[src/rtl/timer_ctrl.sv]
// timer_ctrl: control FSM and shadow registers for a prescaled time base.
// Owns the auto-reload and prescale values (preload + active copies), raises
// an update event on counter wrap or cmd_reset, and sequences the time base
// through IDLE / RUN / CLEAR.
// Optional feature: define TIMER_CTRL_OPM_EN to honour the opm input
// (one-pulse mode). Without it opm is accepted but ignored.
module timer_ctrl #(
  parameter int BITS_WIDTH = 32
) (
  input  logic                  clk,
  input  logic                  n_rst,
  input  logic                  cmd_start,
  input  logic                  cmd_stop,
  input  logic                  cmd_reset,
  input  logic                  opm,
  input  logic                  arpe,
  input  logic                  arr_we,
  input  logic [BITS_WIDTH-1:0] arr_wdata,
  input  logic                  psc_we,
  input  logic [BITS_WIDTH-1:0] psc_wdata,
  input  logic [BITS_WIDTH-1:0] tcnt,
  input  logic [BITS_WIDTH-1:0] nxt_tcnt,
  output logic                  tc_en,
  output logic                  tc_rst,
  output logic [BITS_WIDTH-1:0] tarr,
  output logic [BITS_WIDTH-1:0] tpsc,
  output logic                  uev,
  output logic                  uif,
  input  logic                  uif_clr,
  output logic [1:0]            state
);

  typedef enum logic [1:0] {
    IDLE  = 2'b00,
    RUN   = 2'b01,
    CLEAR = 2'b10
  } state_t;

  state_t                st;
  state_t                st_nxt;
  logic                  wrap;
  logic                  upd;
  logic                  opm_act;
  logic [BITS_WIDTH-1:0] arr_pre;
  logic [BITS_WIDTH-1:0] psc_pre;

  assign state = st;

`ifdef TIMER_CTRL_OPM_EN
  assign opm_act = opm;
`else
  logic unused_opm;
  assign unused_opm = opm;
  assign opm_act    = 1'b0;
`endif

  // Wrap detection and update-event condition
  always_comb begin
    wrap = tc_en & (tcnt == tarr) & (nxt_tcnt == '0);
    upd  = wrap | cmd_reset;
  end

  // Next-state decode; cmd_reset beats cmd_stop beats cmd_start
  always_comb begin
    st_nxt = st;
    if (cmd_reset) begin
      st_nxt = CLEAR;
    end else if (cmd_stop) begin
      st_nxt = IDLE;
    end else begin
      case (st)
        IDLE:    st_nxt = cmd_start ? RUN : IDLE;
        RUN:     st_nxt = (wrap && opm_act) ? CLEAR : RUN;
        CLEAR:   st_nxt = cmd_start ? RUN : IDLE;
        default: st_nxt = IDLE;
      endcase
    end
  end

  // State register with time-base controls registered from the next state
  always_ff @(posedge clk) begin
    if (!n_rst) begin
      st     <= IDLE;
      tc_en  <= 1'b0;
      tc_rst <= 1'b0;
    end else begin
      st     <= st_nxt;
      tc_en  <= (st_nxt == RUN);
      tc_rst <= (st_nxt == CLEAR);
    end
  end

  // Preload and active reload/prescale registers; same-cycle writes bypass
  // the preload so an update event picks up the new value immediately
  always_ff @(posedge clk) begin
    if (!n_rst) begin
      arr_pre <= '1;
      psc_pre <= '0;
      tarr    <= '1;
      tpsc    <= '0;
    end else begin
      if (arr_we) arr_pre <= arr_wdata;
      if (psc_we) psc_pre <= psc_wdata;
      if (upd) begin
        tarr <= arr_we ? arr_wdata : arr_pre;
        tpsc <= psc_we ? psc_wdata : psc_pre;
      end else if (arr_we && !arpe) begin
        tarr <= arr_wdata;
      end
    end
  end

  // Registered update-event pulse
  always_ff @(posedge clk) begin
    if (!n_rst) uev <= 1'b0;
    else        uev <= upd;
  end

  // Sticky update flag; a set in the same cycle as a clear wins
  always_ff @(posedge clk) begin
    if (!n_rst)       uif <= 1'b0;
    else if (uev)     uif <= 1'b1;
    else if (uif_clr) uif <= 1'b0;
  end

endmodule

[config.mk]
export PLATFORM = ihp-sg13g2
export DESIGN_NAME = timer_ctrl
export DESIGN_NICKNAME = d
export VERILOG_FILES = /design/src/rtl/timer_ctrl.sv
export SDC_FILE = /design/constraint.sdc
export NUM_CORES = 1
export LEC_CHECK = 0
export BUFFER_PORTS_ARGS = -buffer_cell sg13g2_buf_2
export CORE_MARGIN = 18
export CORE_UTILIZATION = 25
export DETAILED_ROUTE_END_ITERATION = 16
export SLEW_MARGIN = 20
export SYNTH_ARGS = -nofsm -noshare
export SYNTH_HDL_FRONTEND = slang
export SYNTH_SLANG_ARGS = --single-unit
[constraint.sdc]
create_clock -name clk -period 2.9 [get_ports clk]
set_input_delay 0.435 -clock clk [delete_from_list [all_inputs] [get_ports clk]]
set_output_delay 0.435 -clock clk [all_outputs]
set_load 0.1 [all_outputs]
==> flow_summary_export.csv, run 1 <==
group,metric,value,unit
routing,wl_metal2,14800,um
global_routing,grt_max_degree,17,
timing,worstMarginPinSlew,293,ps
placed_design,place.detailed.hpwl,23000,um
finish,layout.cell_area.non_filler,0.0162,mm2
clock_tree,hold_buf_count_cts,0,
finish,antenna_cells_inserted,0,
worst_setup_path,cp.buffers_inverters,3,
logic_synthesis,yosys_register_bits,132,
worst_setup_path,cp-start-kind,"flop",
worst_setup_path,cp-end-kind,"flop",
placed_design,finalWeightedCongestion,0.586,
timing,setup_viol_count_final,0,
worst_setup_path,worst_ep_arrival_time,2270,ps
routing,routed_wirelength,28300,um
logic_synthesis,synth_most_common_cell,"sg13g2_dfrbpq_1",
worst_setup_path,critical_path.max_stage_delay,250,ps
logic_synthesis,synth.top_cells.by_count,"132 x sg13g2_dfrbpq_1, 94 x sg13g2_a21oi_1, 78 x sg13g2_nand2_1, 39 x sg13g2_buf_1, 37 x sg13g2_mux2_1",
routing,metal4_routed_length,244,um
logic_synthesis,synthesis.instances,673,
timing,maxSlewHeadroom,88.3,%
worst_setup_path,cell_family_with_most_cp_delay,"simple AND/OR/NAND/NOR gates",
floorplanning,io_pins,208,
timing,drv_fanout,1,
worst_setup_path,timing.setup.critical_path_class,"reg2reg",
global_routing,wire_length_of_the_first_global_routing_pass,42500,um
timing,timing.final.crit_period,2050,ps
worst_hold_path,holdCritPathClass,"in2reg",
floorplanning,area_of_the_die,0.0643,mm2
pwr,leakagePower,2000,nW
global_routing,antenna_found_initial,0,
routing,routed_wire_length_per_instance,26.1,um
clock_tree,cts_root_buf,"sg13g2_buf_8",
clock_tree,number_of_gates_given_a_new_drive_strength_after_cts,0,
timing,rsz0062_at_grt,"false",
routing,antenna_violating_nets_post_route,0,
clock_tree,maximum_count_of_clock_buffers_along_a_single_path,3,
global_routing,grt-ovfl-total,0,
placed_design,io_buffers,206,
clock_tree,post-cts-setup-buffer-count,0,
timing,final.period_utilization,70.6,%
logic_synthesis,mappedNetlistArea,0.0118,mm2
placed_design,placement.cell_area,0.0147,mm2
pwr,power_switching_share,20.5,%
pwr,power.clock.fraction,42.0,%
worst_setup_path,worstPathMaxFanout,7,
logic_synthesis,ys_types,23,
global_routing,grt_use_total,5.78,%
logic_synthesis,yosys.area.top_type_share,54.6,%
floorplanning,taps,0,
pwr,power.share.sequential,46.8,%
routing,length_of_routed_metal3_wiring,13300,um
floorplanning,core_area,0.0467,mm2
finish,utilization,34.7,%
logic_synthesis,synth_area_leader_cell,"sg13g2_dfrbpq_1",
routing,drt_via_density,5.17,
run,cap_violations,0,
floorplanning,rows,57,
logic_synthesis,netlist_top_cells_area,"sg13g2_dfrbpq_1 55%, sg13g2_a21oi_1 7.2%, sg13g2_mux2_1 5.7%",
worst_setup_path,worstPathCellList,"xnor2_1 > nand4_1 > nor4_1 > nand4_1 > buf_1 > buf_1 > buf_1 > mux2_1 > nand4_1",
logic_synthesis,post_synthesis_area_per_instance,17.6,um2
routing,detail_route.drc_violations,0,
logic_synthesis,synth.yosys.warnings,1,
timing,slew_violations,0,
routing,dr.first_iter.drc_count,182,
timing,hold_violations,0,
timing,setup-tns-final,0,ps
timing,fin_skew,5.19,ps
routing,detailroute.via_count,5595,
global_routing,vias_in_the_first_global_route,5979,
clock_tree,tritoncts_buffer_count,49,
finish,final_net_count,1219,
pwr,p_comb_share,11.2,%
routing,detailedRoute.firstPassIterationCount,4,
timing,fmax,0.488,GHz
logic_synthesis,ys_seq_area_share,54.6,%
logic_synthesis,synth-main-ff-cell,"sg13g2_dfrbpq_1",
clock_tree,clk_pin_slew,30,ps
outcome,violations,"fanout limit",
outcome,outcome,"finished with violations",
clock_tree,cts_tree,"done",
clock_tree,cts_sinks,132,
clock_tree,clock_latency,360,ps
floorplanning,die_wd,254,um
worst_setup_path,worst-endpoint-required,3120,ps
clock_tree,htree_levels,5,
pwr,power_per_cell_area,338,mW/mm2
pwr,peakVddDrop,5710,uV
worst_setup_path,cpMaxStageDelayCell,"sg13g2_nand4_1",
finish,layout-drive-gt1-share,23.9,%
pwr,p_int,0.00437,W
finish,area_growth,37.2,%
floorplanning,die_height,254,um
floorplanning,start_util,25.3,%
pwr,p_sw,0.00113,W
[path summary, 6_finish.rpt]
path,startpoint,endpoint,slack [ps],cells past startpoint
worst max-delay path,tarr[15],tarr[31],850,9
worst min-delay path,cmd_stop,state[0],190,2
worst max register to register,tarr[15],tarr[31],850,9
worst min register to register,uev,uif,290,2
[power by group through the flow]
stage | clock network, W | logic (W) | registers [W]
2_1_floorplan | 0 | 0.000229 | 0.00278
3_3_place_gp | 0 | 0.000609 | 0.00259
3_5_place_dp | 0 | 0.000614 | 0.00259
4_1_cts | 0.00235 | 0.000617 | 0.00257
5_1_grt | 0.00245 | 0.000662 | 0.00258
6_report | 0.00231 | 0.000616 | 0.00257
[through the flow]
step / hold slack, ps / power (W) / instances / setup WS [ps]
floorplan: 288 / 0.00301 / 804 / 1230
global placement: 272 / 0.00320 / 1030 / 616
detailed placement: 279 / 0.00320 / 1030 / 566
CTS: 171 / 0.00554 / 1083 / 847
global route: 165 / 0.00569 / 1083 / 681
finish: 195 / 0.00549 / 1083 / 852
[cell usage in the layout, fill, tap and decap left out, drive strengths merged]
cell	count
nand2b	32
nand3	34
o21ai	28
nor2	33
and2	34
nor4	11
inv	9
a21oi	94
nand4	12
nor2b	32
xor2	5
buf	325
mux2	37
or4	1
tiehi	132
xnor2	27
dfrbpq	132
nand2	78
a21o	27
[kinds of logic after synthesis]
family,count (synthesis),synth area share (%)
AND/OR/NAND/NOR,267,19.4
AO/OA/AOI/OAI,149,12.2
flip-flops,132,54.6
buffers and inverters,55,4.06
multiplexers,37,5.67
XOR/XNOR,32,3.92
other,1,0.0613
[cell type report]
class                      count  area (um2)
clock buffer                  49        1500
clock inverter                 4        21.8
fill                        3035       30500
inverter                       5        27.2
multi-input combinational    485        4890
sequential                   132        6470
tie                          132         958
timing repair buffer         276        2380
[worst reg2reg max path: cells and delay by family, from the launching register on]
kind	cells	stage delay (ps)
and+or+nand+nor	4	830
DFF	1	200
buffers and inverters	3	520
xor gates and xnor gates	1	170
muxes	1	170
[sequential cells by signal (all words and copies together), names as in the netlist]
| name | flops |
|---|---|
| uev | 1 |
| tc_rst | 1 |
| tarr | 32 |
| arr_pre | 32 |
| psc_pre | 32 |
| uif | 1 |
| tpsc | 32 |
| state | 1 |
[layer usage]
metal / track usage, % / part of all wire [%]
Metal2: 13.8 / 52
Metal3: 9.75 / 47
Metal4: 0 / 0.86
Metal5: 0 / 0.032
Power figures use the tool's default switching activity.
==> inputs of run 2 (changes only) <==
Clock period 2.9 ns to 1.9 ns, I/O delays scaled along.
==> run 2 against run 1 <==
- the flow still finishes with violations (fanout limit)
- flip-flop and latch count unchanged
- utilization rose by 0.44 points
- worst hold slack got worse by 130 ps
- design area rose by 1.3%
- largest cell class unchanged
- die area stayed put
- cell count increased by 0.74%
==> flow_summary_export.csv, run 2 (synthesis results as in run 1) <==
group,metric,value,unit
worst_setup_path,worstPathMaxFanout,8,
pwr,power_per_cell_area,511,mW/mm2
pwr,peakVddDrop,8320,uV
worst_setup_path,critical_path.max_stage_delay,250,ps
worst_setup_path,timing.setup.critical_path_class,"reg2reg",
routing,detailroute.via_count,5633,
pwr,total_power,0.00841,W
clock_tree,htree_levels,5,
worst_setup_path,worstPathCellList,"xnor2_1 > nand4_1 > nor4_2 > nand4_1 > buf_4 > buf_4 > buf_1 > o21ai_1 > a21o_1",
finish,layout-drive-gt1-share,25.4,%
timing,setup-tns-final,0,ps
floorplanning,die_height,254,um
global_routing,antenna_found_initial,0,
finish,fillers,3058,
routing,routed_wirelength,28700,um
timing,final.period_utilization,90.6,%
floorplanning,die_wd,254,um
placed_design,finalWeightedCongestion,0.586,
global_routing,grt_use_total,5.88,%
floorplanning,start_util,25.3,%
global_routing,vias_in_the_first_global_route,6127,
routing,metal4_routed_length,414,um
global_routing,wire_length_of_the_first_global_routing_pass,43300,um
pwr,leakagePower,1990,nW
finish,final_net_count,1227,
floorplanning,core_area,0.0467,mm2
global_routing,grt_max_degree,17,
routing,dr.first_iter.drc_count,203,
global_routing,grt-ovfl-total,0,
finish,area_growth,38.9,%
timing,rsz0062_at_grt,"false",
floorplanning,rows,57,
timing,fin_worst_hold_slack,67.2,ps
timing,drv_fanout,1,
timing,setup_viol_count_final,0,
finish,mostFrequentLayoutCell,"sg13g2_buf_2",
clock_tree,cts_sinks,132,
routing,antenna_violating_nets_post_route,0,
worst_setup_path,cpMaxStageDelayCell,"sg13g2_nand4_1",
worst_setup_path,cp.buffers_inverters,3,
finish,antenna_cells_inserted,0,
clock_tree,post-cts-setup-buffer-count,0,
timing,fmax,0.581,GHz
clock_tree,hold_buf_count_cts,0,
routing,detail_route.drc_violations,0,
outcome,violations,"fanout limit",
worst_setup_path,worst-endpoint-required,2150,ps
clock_tree,clk_pin_slew,20,ps
routing,length_of_routed_metal3_wiring,13200,um
clock_tree,cts_tree,"done",
clock_tree,cts_root_buf,"sg13g2_buf_8",
routing,detailedRoute.firstPassIterationCount,4,
clock_tree,maximum_count_of_clock_buffers_along_a_single_path,3,
timing,timing.final.crit_period,1720,ps
worst_hold_path,holdCritPathClass,"in2reg",
routing,routed_wire_length_per_instance,26.3,um
placed_design,place.detailed.hpwl,23200,um
finish,final_cell_mix,"212 x sg13g2_buf_2, 132 x sg13g2_dfrbpq_1, 132 x sg13g2_tiehi",
clock_tree,clock_latency,360,ps
timing,hold_violations,0,
outcome,outcome,"finished with violations",
timing,slew_violations,0,
floorplanning,taps,0,
routing,drt_via_density,5.16,
routing,wl_metal2,15100,um
timing,worstMarginPinSlew,264,ps
clock_tree,tritoncts_buffer_count,49,
worst_setup_path,cell_family_with_most_cp_delay,"simple AND/OR/NAND/NOR gates",
worst_setup_path,cp-start-kind,"flop",
timing,fin_skew,5.86,ps
worst_setup_path,cp-end-kind,"flop",
floorplanning,io_pins,208,
timing,maxSlewHeadroom,89.5,%
placed_design,io_buffers,206,
worst_setup_path,worst_ep_arrival_time,1970,ps
floorplanning,area_of_the_die,0.0643,mm2
run,cap_violations,0,
-- run 2: cell count changes in the layout (fill, tap and decap cells not counted) --
cell           change
sg13g2_and2_1      -1
sg13g2_buf_8       +5
sg13g2_buf_2       +5
sg13g2_nor4_2      +1
sg13g2_and2_2      +1
sg13g2_buf_4       +6
sg13g2_nor4_1      -1
sg13g2_buf_1       -8
-- run 2: final timing paths --
check	start	endpoint	slack, ps	cells after the start
min	cmd_stop	state[0]	70	2
min reg2reg	uev	uif	280	2
max	tarr[31]	tarr[25]	180	9
max reg2reg	tarr[31]	tarr[25]	180	9
-- run 2: power by group --
group          switching, W  internal [W]  total [W]
combinational      0.000638      0.000315   0.000953
sequential        0.0000627       0.00386    0.00393
clock               0.00103       0.00250    0.00353
total               0.00173       0.00668    0.00841
-- run 2: timing repair --
item	4_1_cts	5_1_grt
endpoints found under the setup margin	0	57
resized for setup	0	4
hold endpoints to repair	0	0
-- run 2: cell type report --
type / instances / area (um2) / share of cell area (%)
tie cells: 132 / 958 / 5.82
clock inverters: 4 / 21.8 / 0.132
flip-flops and latches: 132 / 6470 / 39.3
repair buffers: 284 / 2570 / 15.6
inverters: 5 / 27.2 / 0.165
clock buffers: 49 / 1500 / 9.15
multi-input cells: 485 / 4900 / 29.8
-- run 2: worst reg2reg max path, stage delays in order, from the launching register on --
cell	delay [ps]
sg13g2_dfrbpq_1	240
sg13g2_xnor2_1	130
sg13g2_nand4_1	250
sg13g2_nor4_2	210
sg13g2_nand4_1	180
sg13g2_buf_4	140
sg13g2_buf_4	110
sg13g2_buf_1	130
sg13g2_o21ai_1	120
sg13g2_a21o_1	90
-- run 2: layer usage --
metal	up-vias	GRT usage (%)	share of wire (%)
Metal5	-	0	0
Metal4	0	0	1.4
Metal3	44	9.91	46
Metal2	2490	14.0	53
Metal1	3099	-	-
-- run 2: metrics by stage --
step                      instance area [um2]  util, %  instances  setup WS, ps
after global placement                  14900     31.9       1038          -110
after floorplan                         12800        -        804           234
after CTS                               16400     35.1       1091          26.6
after global routing                    16400     35.2       1091          9.04
final                                   16400     35.2       1091           178
after detailed placement                14900     31.9       1038         -79.0
